`src/rtl/axi_cmd_wrr_arbiter.sv`:
```
// Weighted round-robin arbiter for one AXI command channel, with per-port outstanding-transaction limits.
// Define AXI_WRR_ARB_STARVE_EN to add per-port wait counters that force a grant after P_STARVE cycles.
module axi_cmd_wrr_arbiter #(
  parameter int unsigned P_NPORTS  = 4,
  parameter int unsigned P_IDXW    = 2,
  parameter int unsigned P_WEIGHTW = 4,
  parameter int unsigned P_OSTW    = 3,
  parameter int unsigned P_STARVE  = 64
) (
  input  logic                          aclk,
  input  logic                          aresetn,
  input  logic [P_NPORTS-1:0]           req,
  input  logic                          ack,
  input  logic [P_NPORTS-1:0]           done,
  input  logic [P_NPORTS*P_WEIGHTW-1:0] weight,
  input  logic [P_NPORTS*P_OSTW-1:0]    ost_limit,
  output logic [P_NPORTS-1:0]           gnt,
  output logic [P_IDXW-1:0]             gnt_id,
  output logic                          gnt_valid,
  output logic [P_NPORTS*P_OSTW-1:0]    ost_cnt
);

  typedef enum logic {S_IDLE, S_GRANT} state_e;

  state_e               state_q;
  logic [P_NPORTS-1:0]  gnt_q;
  logic [P_IDXW-1:0]    gnt_id_q;
  logic                 gnt_valid_q;
  logic [P_IDXW-1:0]    ptr_q;
  logic [P_WEIGHTW-1:0] credit_q;
  logic [P_OSTW-1:0]    ost_q [P_NPORTS];
  logic [P_OSTW-1:0]    ost_d [P_NPORTS];

  logic [P_WEIGHTW-1:0] weight_a [P_NPORTS];
  logic [P_OSTW-1:0]    limit_a  [P_NPORTS];
  logic [P_NPORTS-1:0]  inc;
  logic [P_NPORTS-1:0]  elig;
  logic [P_NPORTS-1:0]  starved;
  logic [P_IDXW-1:0]    base;
  logic [P_IDXW-1:0]    idx;
  logic [P_IDXW-1:0]    win;
  logic                 found;
  logic [P_NPORTS-1:0]  win_oh;
  logic [P_WEIGHTW-1:0] credit_load;
  logic                 advance;
  logic                 turn_end;

  // Eligibility uses the post-update counts so a limit hit by this ack is seen at this edge.
  always_comb begin
    for (int unsigned i = 0; i < P_NPORTS; i++) begin
      weight_a[i] = weight[i*P_WEIGHTW +: P_WEIGHTW];
      limit_a[i]  = ost_limit[i*P_OSTW +: P_OSTW];
      inc[i]      = gnt_valid_q && ack && (gnt_id_q == P_IDXW'(i));
      ost_d[i]    = ost_q[i];
      if (inc[i] && !done[i]) begin
        if (ost_q[i] != '1) ost_d[i] = ost_q[i] + 1'b1;
      end else if (!inc[i] && done[i] && (ost_q[i] != '0)) begin
        ost_d[i] = ost_q[i] - 1'b1;
      end
      elig[i] = req[i] && (ost_d[i] != '1) &&
                ((limit_a[i] == '0) || (ost_d[i] < limit_a[i]));
      ost_cnt[i*P_OSTW +: P_OSTW] = ost_q[i];
    end
  end

`ifdef AXI_WRR_ARB_STARVE_EN
  localparam int unsigned SW = $clog2(P_STARVE + 1);
  logic [SW-1:0] wait_q [P_NPORTS];

  always_comb begin
    for (int unsigned i = 0; i < P_NPORTS; i++) begin
      starved[i] = (wait_q[i] == SW'(P_STARVE));
    end
  end

  always_ff @(posedge aclk) begin
    for (int unsigned i = 0; i < P_NPORTS; i++) begin
      if (!aresetn) begin
        wait_q[i] <= '0;
      end else if (gnt_valid_q && (gnt_id_q == P_IDXW'(i))) begin
        wait_q[i] <= '0;
      end else if (req[i] && !starved[i]) begin
        wait_q[i] <= wait_q[i] + 1'b1;
      end
    end
  end
`else
  assign starved = '0;
`endif

  always_comb begin
    base  = (state_q == S_GRANT) ? gnt_id_q : ptr_q;
    found = 1'b0;
    win   = '0;
    idx   = '0;
    // Descending scan so the lowest-index starved port is the one left in win.
    for (int unsigned i = P_NPORTS; i > 0; i--) begin
      if (starved[i-1] && elig[i-1]) begin
        found = 1'b1;
        win   = P_IDXW'(i - 1);
      end
    end
    for (int unsigned k = 1; k <= P_NPORTS; k++) begin
      idx = P_IDXW'((32'(base) + k) % P_NPORTS);
      if (!found && elig[idx]) begin
        found = 1'b1;
        win   = idx;
      end
    end
    win_oh      = '0;
    win_oh[win] = 1'b1;
    credit_load = (weight_a[win] == '0) ? P_WEIGHTW'(1) : weight_a[win];
    advance     = ack || !req[gnt_id_q];
    turn_end    = !req[gnt_id_q] ||
                  (credit_q == P_WEIGHTW'(1)) ||
                  !elig[gnt_id_q] ||
                  (|(starved & elig & ~gnt_q));
  end

  always_ff @(posedge aclk) begin
    if (!aresetn) begin
      state_q     <= S_IDLE;
      gnt_q       <= '0;
      gnt_id_q    <= '0;
      gnt_valid_q <= 1'b0;
      ptr_q       <= P_IDXW'(P_NPORTS - 1);
      credit_q    <= '0;
      for (int unsigned i = 0; i < P_NPORTS; i++) ost_q[i] <= '0;
    end else begin
      for (int unsigned i = 0; i < P_NPORTS; i++) ost_q[i] <= ost_d[i];
      if (state_q == S_IDLE) begin
        if (found) begin
          state_q     <= S_GRANT;
          gnt_q       <= win_oh;
          gnt_id_q    <= win;
          gnt_valid_q <= 1'b1;
          credit_q    <= credit_load;
        end
      end else if (advance) begin
        if (turn_end) begin
          ptr_q <= gnt_id_q;
          if (found) begin
            gnt_q       <= win_oh;
            gnt_id_q    <= win;
            gnt_valid_q <= 1'b1;
            credit_q    <= credit_load;
          end else begin
            state_q     <= S_IDLE;
            gnt_q       <= '0;
            gnt_valid_q <= 1'b0;
          end
        end else begin
          credit_q <= credit_q - 1'b1;
        end
      end
    end
  end

  assign gnt       = gnt_q;
  assign gnt_id    = gnt_id_q;
  assign gnt_valid = gnt_valid_q;

endmodule

```
`config.mk`:
```
export PLATFORM = ihp-sg13g2
export DESIGN_NAME = axi_cmd_wrr_arbiter
export DESIGN_NICKNAME = d
export VERILOG_FILES = /design/src/rtl/axi_cmd_wrr_arbiter.sv
export SDC_FILE = /design/constraint.sdc
export NUM_CORES = 1
export LEC_CHECK = 0
export BUFFER_PORTS_ARGS = -buffer_cell sg13g2_buf_1
export CAP_MARGIN = 10
export CORE_UTILIZATION = 48
export CTS_BUF_LIST = sg13g2_buf_16
export DETAILED_ROUTE_END_ITERATION = 7
export GPL_TIMING_DRIVEN = 0
export PLACE_DENSITY = 0.7
export SYNTH_ARGS = -nofsm -noshare
export SYNTH_HDL_FRONTEND = slang
export SYNTH_SLANG_ARGS = --single-unit
```
`constraint.sdc`:
```
create_clock -name aclk -period 4 [get_ports aclk]
set_input_delay 0.2 -clock aclk [delete_from_list [all_inputs] [get_ports aclk]]
set_output_delay 0.2 -clock aclk [all_outputs]
set_load 0.05 [all_outputs]
```
Word-level counts from Yosys, hierarchy flattened
Memory sizes are Yosys's and may differ from the RTL's. Cells that the tools add are included.

Add/subtract/negate cells: 13. Multipliers: 0. Divide/modulo/power cells: 0. Order comparisons: 12. Equality and inequality tests: 14. Shifts and indexed selects: 0. Muxes and demuxes: 66. Bitwise operators: 5. Reduce and logical (&&, ||, !) cells: 63.

Operators with widths (count): $mux 3 (16); $mux 4 (12); $logic_and 1x1->1 (29); $ne 3x3->1 const B (8); $mux 1 (21); $lt 2x3->1 const B (6); $mux 2 (9); $logic_not 1->1 (13); $add 3x1->3 const B (4); $bmux 1 s2 (6); $logic_not 3->1 (4); $lt 3x3->1 (4); $reduce_bool 3->1 (4); $sub 3x1->3 const B (4); $bmux 4 s2 (1); $logic_or 1x1->1 (7); $reduce_and 3->1 (2); $add 2x1->2 const B (2); $add 2x2->2 const B (2); $eq 2x2->1 const B (2); $eq 4x1->1 const B (1); $logic_not 4->1 (1); $ne 2x1->1 const B (2); $or 1x1->1 (4); other kinds (9) (9).

Bits in registers: 14. Latch bits: 0. Memory bits (writable): 12. Bits in read-only memories: 0. Output and inout bits: 19. Logic and storage cells: 180. Memories kept: 1.

Memory list: ost_q (depth 4, bits a word 3, read ports 4, clocked after Yosys merged registers in 0, wr ports 4, line 31) `logic [P_OSTW-1:0] ost_q [P_NPORTS];`.

Depth between registers and ports, before layout
Gate-level depths: netlist (run 1).

Depth after elaboration: 32. Gate-level depth with buffers: 14. Depth with buffers taken out: 11.

Worst setup path after synthesis (run 1)
No wires, ideal clock.

Path type: register -> register. From: register gnt_valid_q, in the netlist gnt_valid. To: register credit_q[0]. Setup time: 0.138 ns. Data arrival time: 2.206 ns. Setup slack: 1.656 ns. Cell stages (with the launch flop): 15. Buffers on the path: 3. Clock period less this slack: 2.344 ns. Path through: dfrbpq_1 buf_8 and2_2 buf_2 nand2_1 mux2_1 nand4_1 nand4_1 a22oi_1 nor2_1 a221oi_1 buf_4 mux4_1 or4_1 a221oi_1.

Longest elaborated chain between the ends: 32. Elaborated cells between the ends (all ways): 85. Classes of those cells: order compare: 4; eq/ne: 4; mux: 34; bitwise: 1; reduce/logical: 42.

RTL lines: start, declared (line 28) `logic gnt_valid_q;`; start signal, assigned (line 125) `gnt_valid_q <= 1'b0;`; start signal, assigned (line 136) `gnt_valid_q <= 1'b1;`; start signal, assigned (line 145) `gnt_valid_q <= 1'b1;`; $logic_and 1x1->1 (*) (line 53) `inc[i] = gnt_valid_q && ack && (gnt_id_q == P_IDXW'(i));`; $logic_and 1x1->1 (line 53); $logic_not 1->1 (line 57) `end else if (!inc[i] && done[i] && (ost_q[i] != '0)) begin`; $logic_and 1x1->1 (2 in series) (line 57); $mux 3 (line 57); $mux 3 (line 55) `if (inc[i] && !done[i]) begin`; $lt 3x3->1 / $ne 3x3->1 (equally long branches) (line 61, 60); $logic_or 1x1->1 / $logic_and 1x1->1 (equally long branches) (line 61, 60); (+14 left out); $bmux 4 s2 (line 112) `credit_load = (weight_a[win] == '0) ? P_WEIGHTW'(1) : weight_a[win];`; $mux 4 (not written as such) (2 in series) (line 112); $logic_not 4->1 (line 112); $mux 4 (line 112); $mux 4 (line 132, 142); $mux 4 (line 140) `if (turn_end) begin`; $mux 4 (line 139) `end else if (advance) begin`; $mux 4 (*) (line 131) `if (state_q == S_IDLE) begin`; end signal, assigned (line 137) `credit_q <= credit_load;`; end signal, assigned (line 146) `credit_q <= credit_load;`; end signal, assigned (line 153) `credit_q <= credit_q - 1'b1;`; end, declared (line 30) `logic [P_WEIGHTW-1:0] credit_q;`.

Mark *: on every way between the ends. The rest lies on a longest branch, timed or not. The select of a mux whose other input is x is not followed. A chain may end at the register's enable or synchronous reset.

Worst setup path in the final report (run 1)
From: register gnt_id_q[1], in the netlist gnt_id[1]. To: register credit_q[0].

Longest elaborated chain between the ends: 32. Elaborated cells between the ends (all ways): 99. Classes of those cells: add/sub: 4; order compare: 4; eq/ne: 8; mux: 37; bitwise: 1; reduce/logical: 45.

RTL lines: start, declared (line 27) `logic [P_IDXW-1:0] gnt_id_q;`; start signal, assigned (line 135) `gnt_id_q <= win;`; start signal, assigned (line 144) `gnt_id_q <= win;`; $eq 2x1->1 (tied with other cells) (line 53); $logic_and 1x1->1 (line 53); $logic_not 1->1 (line 57); $logic_and 1x1->1 (2 in series) (line 57); $mux 3 (line 57); $mux 3 (line 55); $lt 3x3->1 / $ne 3x3->1 (equally long branches) (line 61, 60); $logic_or 1x1->1 / $logic_and 1x1->1 (equally long branches) (line 61, 60); (+14 left out); $bmux 4 s2 (line 112); $mux 4 (not written as such) (2 in series) (line 112); $logic_not 4->1 (line 112); $mux 4 (line 112); $mux 4 (line 132, 142); $mux 4 (line 140); $mux 4 (line 139); $mux 4 (line 131).

Several ways; a longest one is shown, not always the timed one. The select of a mux whose other input is x is not followed.

==> results of run 1 <==
[cell type report]
type | count | area share (%)
Multi-Input combinational cell | 305 | 53.11
Sequential cell | 26 | 21.20
Timing Repair Buffer | 68 | 8.213
Buffer | 34 | 7.397
Clock buffer | 5 | 3.774
Tie cell | 26 | 3.140
Inverter | 32 | 2.989
Clock inverter | 2 | 0.1812
[cell usage in the layout, fill, tap and decap left out, drive strengths merged]
cell type	n
or4	4
and4	3
dlygate4sd1	1
tiehi	26
or2	3
nor2	38
a22oi	14
or3	2
and2	16
nand3	17
nand3b	10
mux4	7
nor3	20
a221oi	17
dfrbpq	26
nand2	31
buf	106
nor2b	13
inv	34
nand2b	8
a21oi	34
o21ai	28
nand4	13
and3	6
a21o	8
mux2	3
nor4	10
[kinds of logic (layout without fill, tap and decap cells)]
family / Yosys count / count (layout) / synth area share [%]
flops: 26 / 26 / 24.99
compound gates: 101 / 101 / 21.07
simple gates: 194 / 194 / 35.21
mux: 10 / 10 / 6.337
buf+inv: 66 / 141 / 12.25
other cells: 1 / 26 / 0.1424
[synth_stat cells (13+ instances only)]
| cell type | count | share of area [%] |
|---|---|---|
| a21oi_1 | 32 | 5.7 |
| a221oi_1 | 17 | 4.8 |
| a22oi_1 | 14 | 3.0 |
| and2_1 | 15 | 2.7 |
| buf_1 | 14 | 2.0 |
| dfrbpq_1 | 26 | 25 |
| inv_1 | 29 | 3.1 |
| nand2_1 | 29 | 4.1 |
| nand3_1 | 17 | 3.0 |
| nand4_1 | 13 | 2.8 |
| nor2_1 | 37 | 5.3 |
| nor2b_1 | 13 | 2.3 |
| nor3_1 | 20 | 3.6 |
| o21ai_1 | 28 | 5.0 |
[per-stage QoR]
step | area, um^2 | power (mW) | util, % | setup slack (ps) | cells
3_3_place_gp | 5648 | 0.6331 | 55.95 | 1520 | 474
4_1_cts | 6009 | 0.9134 | 59.53 | 995.7 | 498
6_report | 6009 | 0.9097 | 59.53 | 994.0 | 498
5_1_grt | 6009 | 0.9490 | 59.53 | 694.1 | 498
3_5_place_dp | 5772 | 0.6448 | 57.17 | 1016 | 491
2_1_floorplan | 5278 | 0.5858 | - | 1656 | 423
[worst max path at each step]
stage	start	endpoint	slack, ps
floorplan	gnt_valid	credit_q[0]	1660
global placement	gnt_id[1]	credit_q[0]	1520
detailed placement	gnt_id[1]	credit_q[0]	1020
CTS	gnt_id[1]	credit_q[0]	1000
global route	gnt_id[1]	credit_q[0]	690
finish	gnt_id[1]	credit_q[0]	990
[registers in the layout (all words and copies together), names as in the netlist]
register / cells
credit_q: 4
gnt_id: 2
ost_q: 12
gnt_valid: 1
state_q: 1
ptr_q: 2
gnt: 4
[report_power, final]
| group | internal (mW) | total, mW | switching, mW |
|---|---|---|---|
| sequential | 0.382 | 0.395 | 0.0127 |
| combinational | 0.114 | 0.249 | 0.135 |
| clock | 0.184 | 0.266 | 0.0817 |
| total | 0.680 | 0.910 | 0.230 |
[metal layers]
layer	vias up	track usage (%)	wire length (um)
Metal2	1398	21.31	5693
Metal3	112	12.96	5202
Metal4	0	0.1461	583
Metal1	1636	-	-
Metal5	-	0	0
==> out/results.ini, run 1 <==
[worst_setup_path]
worstPathRequired_ps=3990
r2r-end=credit_q[0]
crit_type=reg2reg
slowest_delay_ps=300
critPathLaunchType=flip-flop
end_kind=flip-flop
r2r_slack_ps=990
cp_common_cell=buf_1
cp.arrival_ps=3000
worstPathMaxFanout=8
cp_top_family=simple AND/OR/NAND/NOR gates
critical_path_depth=17
path_cells=buf_16 -> buf_1 -> nand3b_1 -> buf_4 -> buf_1 -> or4_1 -> nand3_1 -> nand4_1 -> nand4_1 -> a22oi_1 -> nor2_1 -> a221oi_1 -> buf_4 -> buf_1 -> mux4_1 -> or4_1 -> a221oi_1
crit_slowest_cell=mux4_1
timing.rr.start=gnt_id[1]
cp_num_buf_inv=6
ff2ff_path_depth=17

[routing]
ant_nets=0
avgRoutedWirePerCell_um=23.05
drc=0
wl_mm=11.48
firstDrtPassIters=4
via_per_inst=6.317
vias=3146
drtIter0Drc=255

[sta]
hold_viol_final=0
whs_ps=282.3
drv_fanout=0
slew_viol_final=0
clock_skew_ps=2.776
slew_headroom_pct=86.98
worst_pin_slew_ps=326.5
max_freq_mhz=332.7
tns_ps=0
rsz0062_at_grt=no
finalCritPeriodShare_pct=75.15
layout_min_cycle_time_ps=3006
timing.final.setup_violations=0

[power]
vdd_drop_max_mv=2.331
power_density_nw_per_um2=151.4
power_leakage_nw=275.3

[logic_synthesis]
synth_cell_types=39
yosys_warnings=1
netlist_instances=398
synth.yosys.seq_area_share_pct=24.99
synthFlopType=dfrbpq_1
synth.avg_cell_area_um2=12.81
ys_ff_latch=26
netlist_area_um2=5097

[placed_design]
globalplace.congestion=0.5522
port_buffers=51
place_hpwl_mm=9.413

[flow_run]
cap_violations=0

[floorplanning]
taps=0
die_w_um=138.0
core_area_um2=10100
dieArea_um2=19060
fp.dieH_um=138.0
row_count=26
start_util_pct=50.49
ioPinCount=58

[global_route]
grt_pass1_wl_mm=18.84
antenna_found_initial=0
grt_max_degree=9
grt_overflow=0
gr-usage-all-layers_pct=8.336
grt_pass1_vias=3043

[layout]
filler_cell_count=615
syn_to_final_growth_pct=17.91
n_antenna_cell=0
fin_nets=537
seq_area_um2=1274
drive_above_1_share_pct=7.229
multi_input_area_um2=3192

[hold_path]
worstHoldStart=aresetn
hold_depth=2
min_to=ptr_q[1]
hp-class=in2reg

[clocking]
cts_buffers=5
hold_buffers=0
cts_max_level=2
cts_resized=0
cts_root_buf=buf_16
cts_tree=done
clkLatencyLatePin_ps=140
clk_pin_slew_ps=20
clock_path_buffers=2
cts.sinks=26
post-cts-setup-buffers=0

[status]
status=finished clean

Power figures use the tool's default switching activity.
==> inputs of run 2 (changes only) <==
--- a/config.mk
+++ b/config.mk
@@ -5,13 +5,14 @@
 export SDC_FILE = /design/constraint.sdc
 export NUM_CORES = 1
 export LEC_CHECK = 0
+export ABC_AREA = 1
 export BUFFER_PORTS_ARGS = -buffer_cell sg13g2_buf_1
 export CAP_MARGIN = 10
 export CORE_UTILIZATION = 48
 export CTS_BUF_LIST = sg13g2_buf_16
 export DETAILED_ROUTE_END_ITERATION = 7
 export GPL_TIMING_DRIVEN = 0
-export PLACE_DENSITY = 0.7
+export PLACE_DENSITY = 0.71
 export SYNTH_ARGS = -nofsm -noshare
 export SYNTH_HDL_FRONTEND = slang
 export SYNTH_SLANG_ARGS = --single-unit
==> constraint.sdc (replaced) <==
create_clock -name aclk -period 2.8 [get_ports aclk]
set_input_delay 0.14 -clock aclk [delete_from_list [all_inputs] [get_ports aclk]]
set_output_delay 0.14 -clock aclk [all_outputs]
set_load 0.05 [all_outputs]
==> run 2 against run 1 <==
First-iteration DRC count shrank 31%. Utilization grew 0.077 points. Wire length shrank 18%. Sequential cell count is the same. Clock skew shrank 1.2 ps. Register-to-register slack lost 770 ps. Clock power grew 41%. Area after synthesis shrank 12%.
==> out/results.ini, run 2 <==
[layout]
drive_above_1_share_pct=10.44
mostFrequentLayoutCell=nand2_1
fin_cells=517
fin_nets=556
syn_to_final_growth_pct=20.91
multi_input_area_um2=2827
n_antenna_cell=0
filler_cell_count=562
fin_util_pct=59.60
final_cell_mix=nand2_1, buf_1, inv_1
top_register=ost_q
seq_area_um2=1274
largest_reg_flops=12

[status]
status=finished clean

[routing]
avgRoutedWirePerCell_um=18.20
vias=2770
ant_nets=0
via_per_inst=5.358
drc=0
firstDrtPassIters=5
drtIter0Drc=175
wl_mm=9.411

[global_route]
gr-usage-all-layers_pct=7.475
grt_max_degree=9
grt_pass1_vias=2676
grt_pass1_wl_mm=15.24
grt_overflow=0
antenna_found_initial=0

[clocking]
cts_tree=done
clkLatencyLatePin_ps=140
cts.sinks=26
cts_buffers=5
clock_path_buffers=2
cts_root_buf=buf_16
cts_max_level=2
clk_pin_slew_ps=20

[floorplanning]
row_count=25
core_area_um2=9117
start_util_pct=49.29
ioPinCount=58
dieArea_um2=17360
taps=0
die_w_um=131.8
fp.dieH_um=131.8

[logic_synthesis]
synth_compound_area_share_pct=9.244
synth-xor-area-share_pct=1.292
synth_mux_area_share_pct=0
ys_ff_latch=26
netlist_area_um2=4494
yosys.area_share.simple_pct=51.92
synth_top_cell_by_area=dfrbpq_1
synthTopCellsByCount=nand2_1, inv_1, nor2_1, nand3_1, dfrbpq_1
netlist_instances=417
synthDominantCellAreaShare_pct=28.34
synth_cell_types=29
synth_area_leaders=dfrbpq_1, nand2_1, nor2_1
synth.avg_cell_area_um2=10.78
synth.yosys.seq_area_share_pct=28.34
yosysMostFrequentCell=nand2_1
synth_comb_area_leader=simple AND/OR/NAND/NOR gates
yosys_warnings=1
synthFlopType=dfrbpq_1

[worst_setup_path]
cp.arrival_ps=2580
r2r_slack_ps=230
ff2ff_path_depth=29
timing.rr.start=gnt_id[0]
worstPathMaxFanout=8
crit_slowest_cell=dfrbpq_1
slowest_delay_ps=220
cp_common_cell=nand2_1
critPathLaunchType=flip-flop
crit_type=reg2reg
end_kind=flip-flop
r2r-end=credit_q[0]
worstPathRequired_ps=2810

[hold_path]
hp-class=in2reg
worstHoldStart=aresetn
hold_depth=3
min_to=gnt_id[1]

[sta]
tns_ps=0
max_freq_mhz=388.9
timing.final.setup_violations=0
layout_min_cycle_time_ps=2572
clock_skew_ps=1.581
drv_fanout=0
worst_pin_slew_ps=259.2
slew_headroom_pct=89.66
slew_viol_final=0
whs_ps=223.0
hold_viol_final=0
finalCritPeriodShare_pct=91.84

[power]
vdd_drop_max_mv=4.007
power_leakage_nw=247.4
power_mw=2.173
power_density_nw_per_um2=399.8

[flow_run]
cap_violations=0

[placed_design]
port_buffers=56
dp_cells=502
globalplace.congestion=0.4843
place_hpwl_mm=7.775

## run 2: cell count changes after synthesis, moves of 13 or more
cell / before / now
a221oi_1: 17 / 2
a22oi_1: 14 / 1
inv_1: 29 / 54
nand2_2: 2 / 20
nand2_1: 29 / 116
and2_1: 15 / 2
nand3_1: 17 / 39
## run 2: report_power, final
group	internal (mW)	switching (mW)
logic	0.392	0.722
clock network	0.262	0.114
registers	0.629	0.0535
## run 2: what timing repair did
action                                  in CTS  in global routing
hold buffers                                 0                  0
resized for setup                            0                  5
setup buffers                                0                  8
endpoints found under the setup margin       0                  8
## run 2: cell type report
cell class              count  area share, %
multi-input cells         326          52.02
repair buffers             68          9.215
clock buffers               5          4.174
inverters                  60          6.210
tie cells                  26          3.472
flip-flops and latches     26          23.44
plain buffers               4          1.269
clock inverters             2         0.2003
## run 2: how the worst max path moves through the flow
stage | start | to | slack (ps) | cells after the start
after floorplan | gnt_id[0] | credit_q[0] | 590 | 29
after global placement | gnt_id[1] | credit_q[0] | 400 | 24
after detailed placement | gnt_id[0] | credit_q[0] | 200 | 28
after CTS | gnt_id[0] | credit_q[0] | 170 | 28
after global routing | gnt_id[0] | credit_q[0] | -30 | 29
final | gnt_id[0] | credit_q[0] | 230 | 29
## run 2: layer usage
layer	wire, um	track usage, %	vias up	share of wire [%]
Metal5	12	0	-	0.13
Metal2	5143	19.87	1167	55
Metal4	479	0.08132	2	5.1
Metal3	3776	11.08	102	40
Metal1	-	-	1499	-
## run 2: per-stage QoR
step,setup slack (ps),cell area [um^2]
6_report,228.4,5434
5_1_grt,-28.32,5434
4_1_cts,174.9,5349
3_5_place_dp,202.8,5111
3_3_place_gp,396.6,5082
2_1_floorplan,586.0,4676
## run 2: worst max-delay path, delay by kind of cell (launching register included)
family	cells	cell delay [ps]
compound gates	1	60
flops	1	220
buf+inv	3	320
simple gates	25	1840
## run 2: cells by family after synthesis
logic type	Yosys count
AND/OR/NAND/NOR	279
flip-flops	26
AO/OA/AOI/OAI	43
other	1
buffers and inverters	64
XOR/XNOR	4
==> inputs of run 3 (changes only) <==
--- a/config.mk
+++ b/config.mk
@@ -8,6 +8,7 @@
 export ABC_AREA = 1
 export BUFFER_PORTS_ARGS = -buffer_cell sg13g2_buf_1
 export CAP_MARGIN = 10
+export CORE_MARGIN = 17
 export CORE_UTILIZATION = 48
 export CTS_BUF_LIST = sg13g2_buf_16
 export DETAILED_ROUTE_END_ITERATION = 7
==> run 3 against run 2 <==
Clock skew increased by 0.59 ps. Die area decreased by 1.5%. Fmax increased by 2.2%. Non-clock buffer count increased by 1. Clock power about the same. Clock-buffer cell count unchanged. Critical path depth decreased by 1.
==> out/results.ini, run 3 (same netlist as run 2, synthesis figures left out) <==
[worst_setup_path]
ff2ff_path_depth=28
crit_slowest_cell=dfrbpq_2
worstPathMaxFanout=8
crit_type=reg2reg
critPathLaunchType=flip-flop
cp_common_cell=nand2_1
cp.arrival_ps=2520
worstPathRequired_ps=2810
slowest_delay_ps=200
end_kind=flip-flop

[flow_run]
cap_violations=0

[floorplanning]
dieArea_um2=17100
ioPinCount=58
taps=0
row_count=25
start_util_pct=49.29
die_w_um=130.8
fp.dieH_um=130.8
core_area_um2=9117

[sta]
slew_headroom_pct=89.29
layout_min_cycle_time_ps=2517
timing.final.setup_violations=0
tns_ps=0
clock_skew_ps=2.171
max_freq_mhz=397.3
hold_viol_final=0
finalCritPeriodShare_pct=89.89
slew_viol_final=0
fin_ws_ps=283.2
worst_pin_slew_ps=268.7
drv_fanout=0

[power]
power_mw=2.147
vdd_drop_max_mv=6.994
power_density_nw_per_um2=396.0
power_leakage_nw=247.8

[placed_design]
globalplace.congestion=0.4969
place_hpwl_mm=7.682
dp_cells=502
place_area_um2=5111
pre_cts_ws_ps=233.1
port_buffers=56

[layout]
fin_cells=518
top_register=ost_q
fin_nets=557
n_antenna_cell=0
final_area_um2=5421
mostFrequentLayoutCell=nand2_1
syn_to_final_growth_pct=20.63
drive_above_1_share_pct=10.23
largest_reg_flops=12
final_cell_mix=nand2_1, buf_1, inv_1

[global_route]
grt_overflow=0
grt_pass1_wl_mm=15.02
grt_pass1_vias=2691
gr-usage-all-layers_pct=7.402
grt_max_degree=9
antenna_found_initial=0

[hold_path]
hp-class=in2reg
hold_depth=3

[clocking]
hold_buffers=0
clkLatencyLatePin_ps=140
cts_buffers=5
clock_path_buffers=2
cts_tree=done
cts_root_buf=buf_16
clk_pin_slew_ps=20
cts_max_level=2
cts.sinks=26

[routing]
drtIter0Drc=149
avgRoutedWirePerCell_um=18.06
ant_nets=0
wl_mm=9.356
via_per_inst=5.320
vias=2756
firstDrtPassIters=4
drc=0

[status]
status=finished clean

## run 3: cell count changes in the layout (fill, tap and decap cells not counted), sizes merged
cell  change
buf       +1
## run 3: final timing paths
kind,from,endpoint,slack [ps]
min,aresetn,gnt_id[1],240
min reg2reg,gnt[0],gnt[0],320
max reg2reg,gnt_id[0],credit_q[0],280
max,gnt_id[0],credit_q[0],280
## run 3: metrics by stage
stage               util [%]  hold WS, ps
finish                 59.46        237.1
global route           59.46        242.0
CTS                    58.67        227.8
detailed placement     56.06        301.7
global placement       55.74        299.2
floorplan                  -        300.4
## run 3: routing by layer
metal   vias to the layer above  routed length [um]  global-route usage [%]
Metal1                     1502                   -                       -
Metal2                     1207                5309                   19.08
Metal3                       47                3873                   11.50
Metal4                        0                 173                       0
Metal5                        -                   0                       0
## run 3: layout make-up
cell class                 count  area, um^2
buffer                         4       68.95
timing repair buffer          69       502.6
clock buffer                   5       226.8
tie                           26       188.7
fill                         562        3696
multi-input combinational    326        2811
inverter                      60       337.5
sequential                    26        1276
clock inverter                 2       10.89
## run 3: worst max-delay path, delay by kind of cell, from the launching register on
kind / cells / cell delay, ps
simple gates: 22 / 1650
buf+inv: 4 / 380
flops: 1 / 200
compound gates: 2 / 180
## run 3: report_power, final
group          switching, mW  internal [mW]  total [mW]
clock                  0.113          0.262       0.376
combinational          0.709          0.377        1.09
sequential            0.0545          0.630       0.685
total                  0.877           1.27        2.15
## run 3: repair_timing
item / in CTS / in global routing
gates resized for setup: 0 / 3
setup buffers: 0 / 9
endpoints found under the setup margin: 0 / 7
hold endpoints to repair: 0 / 0
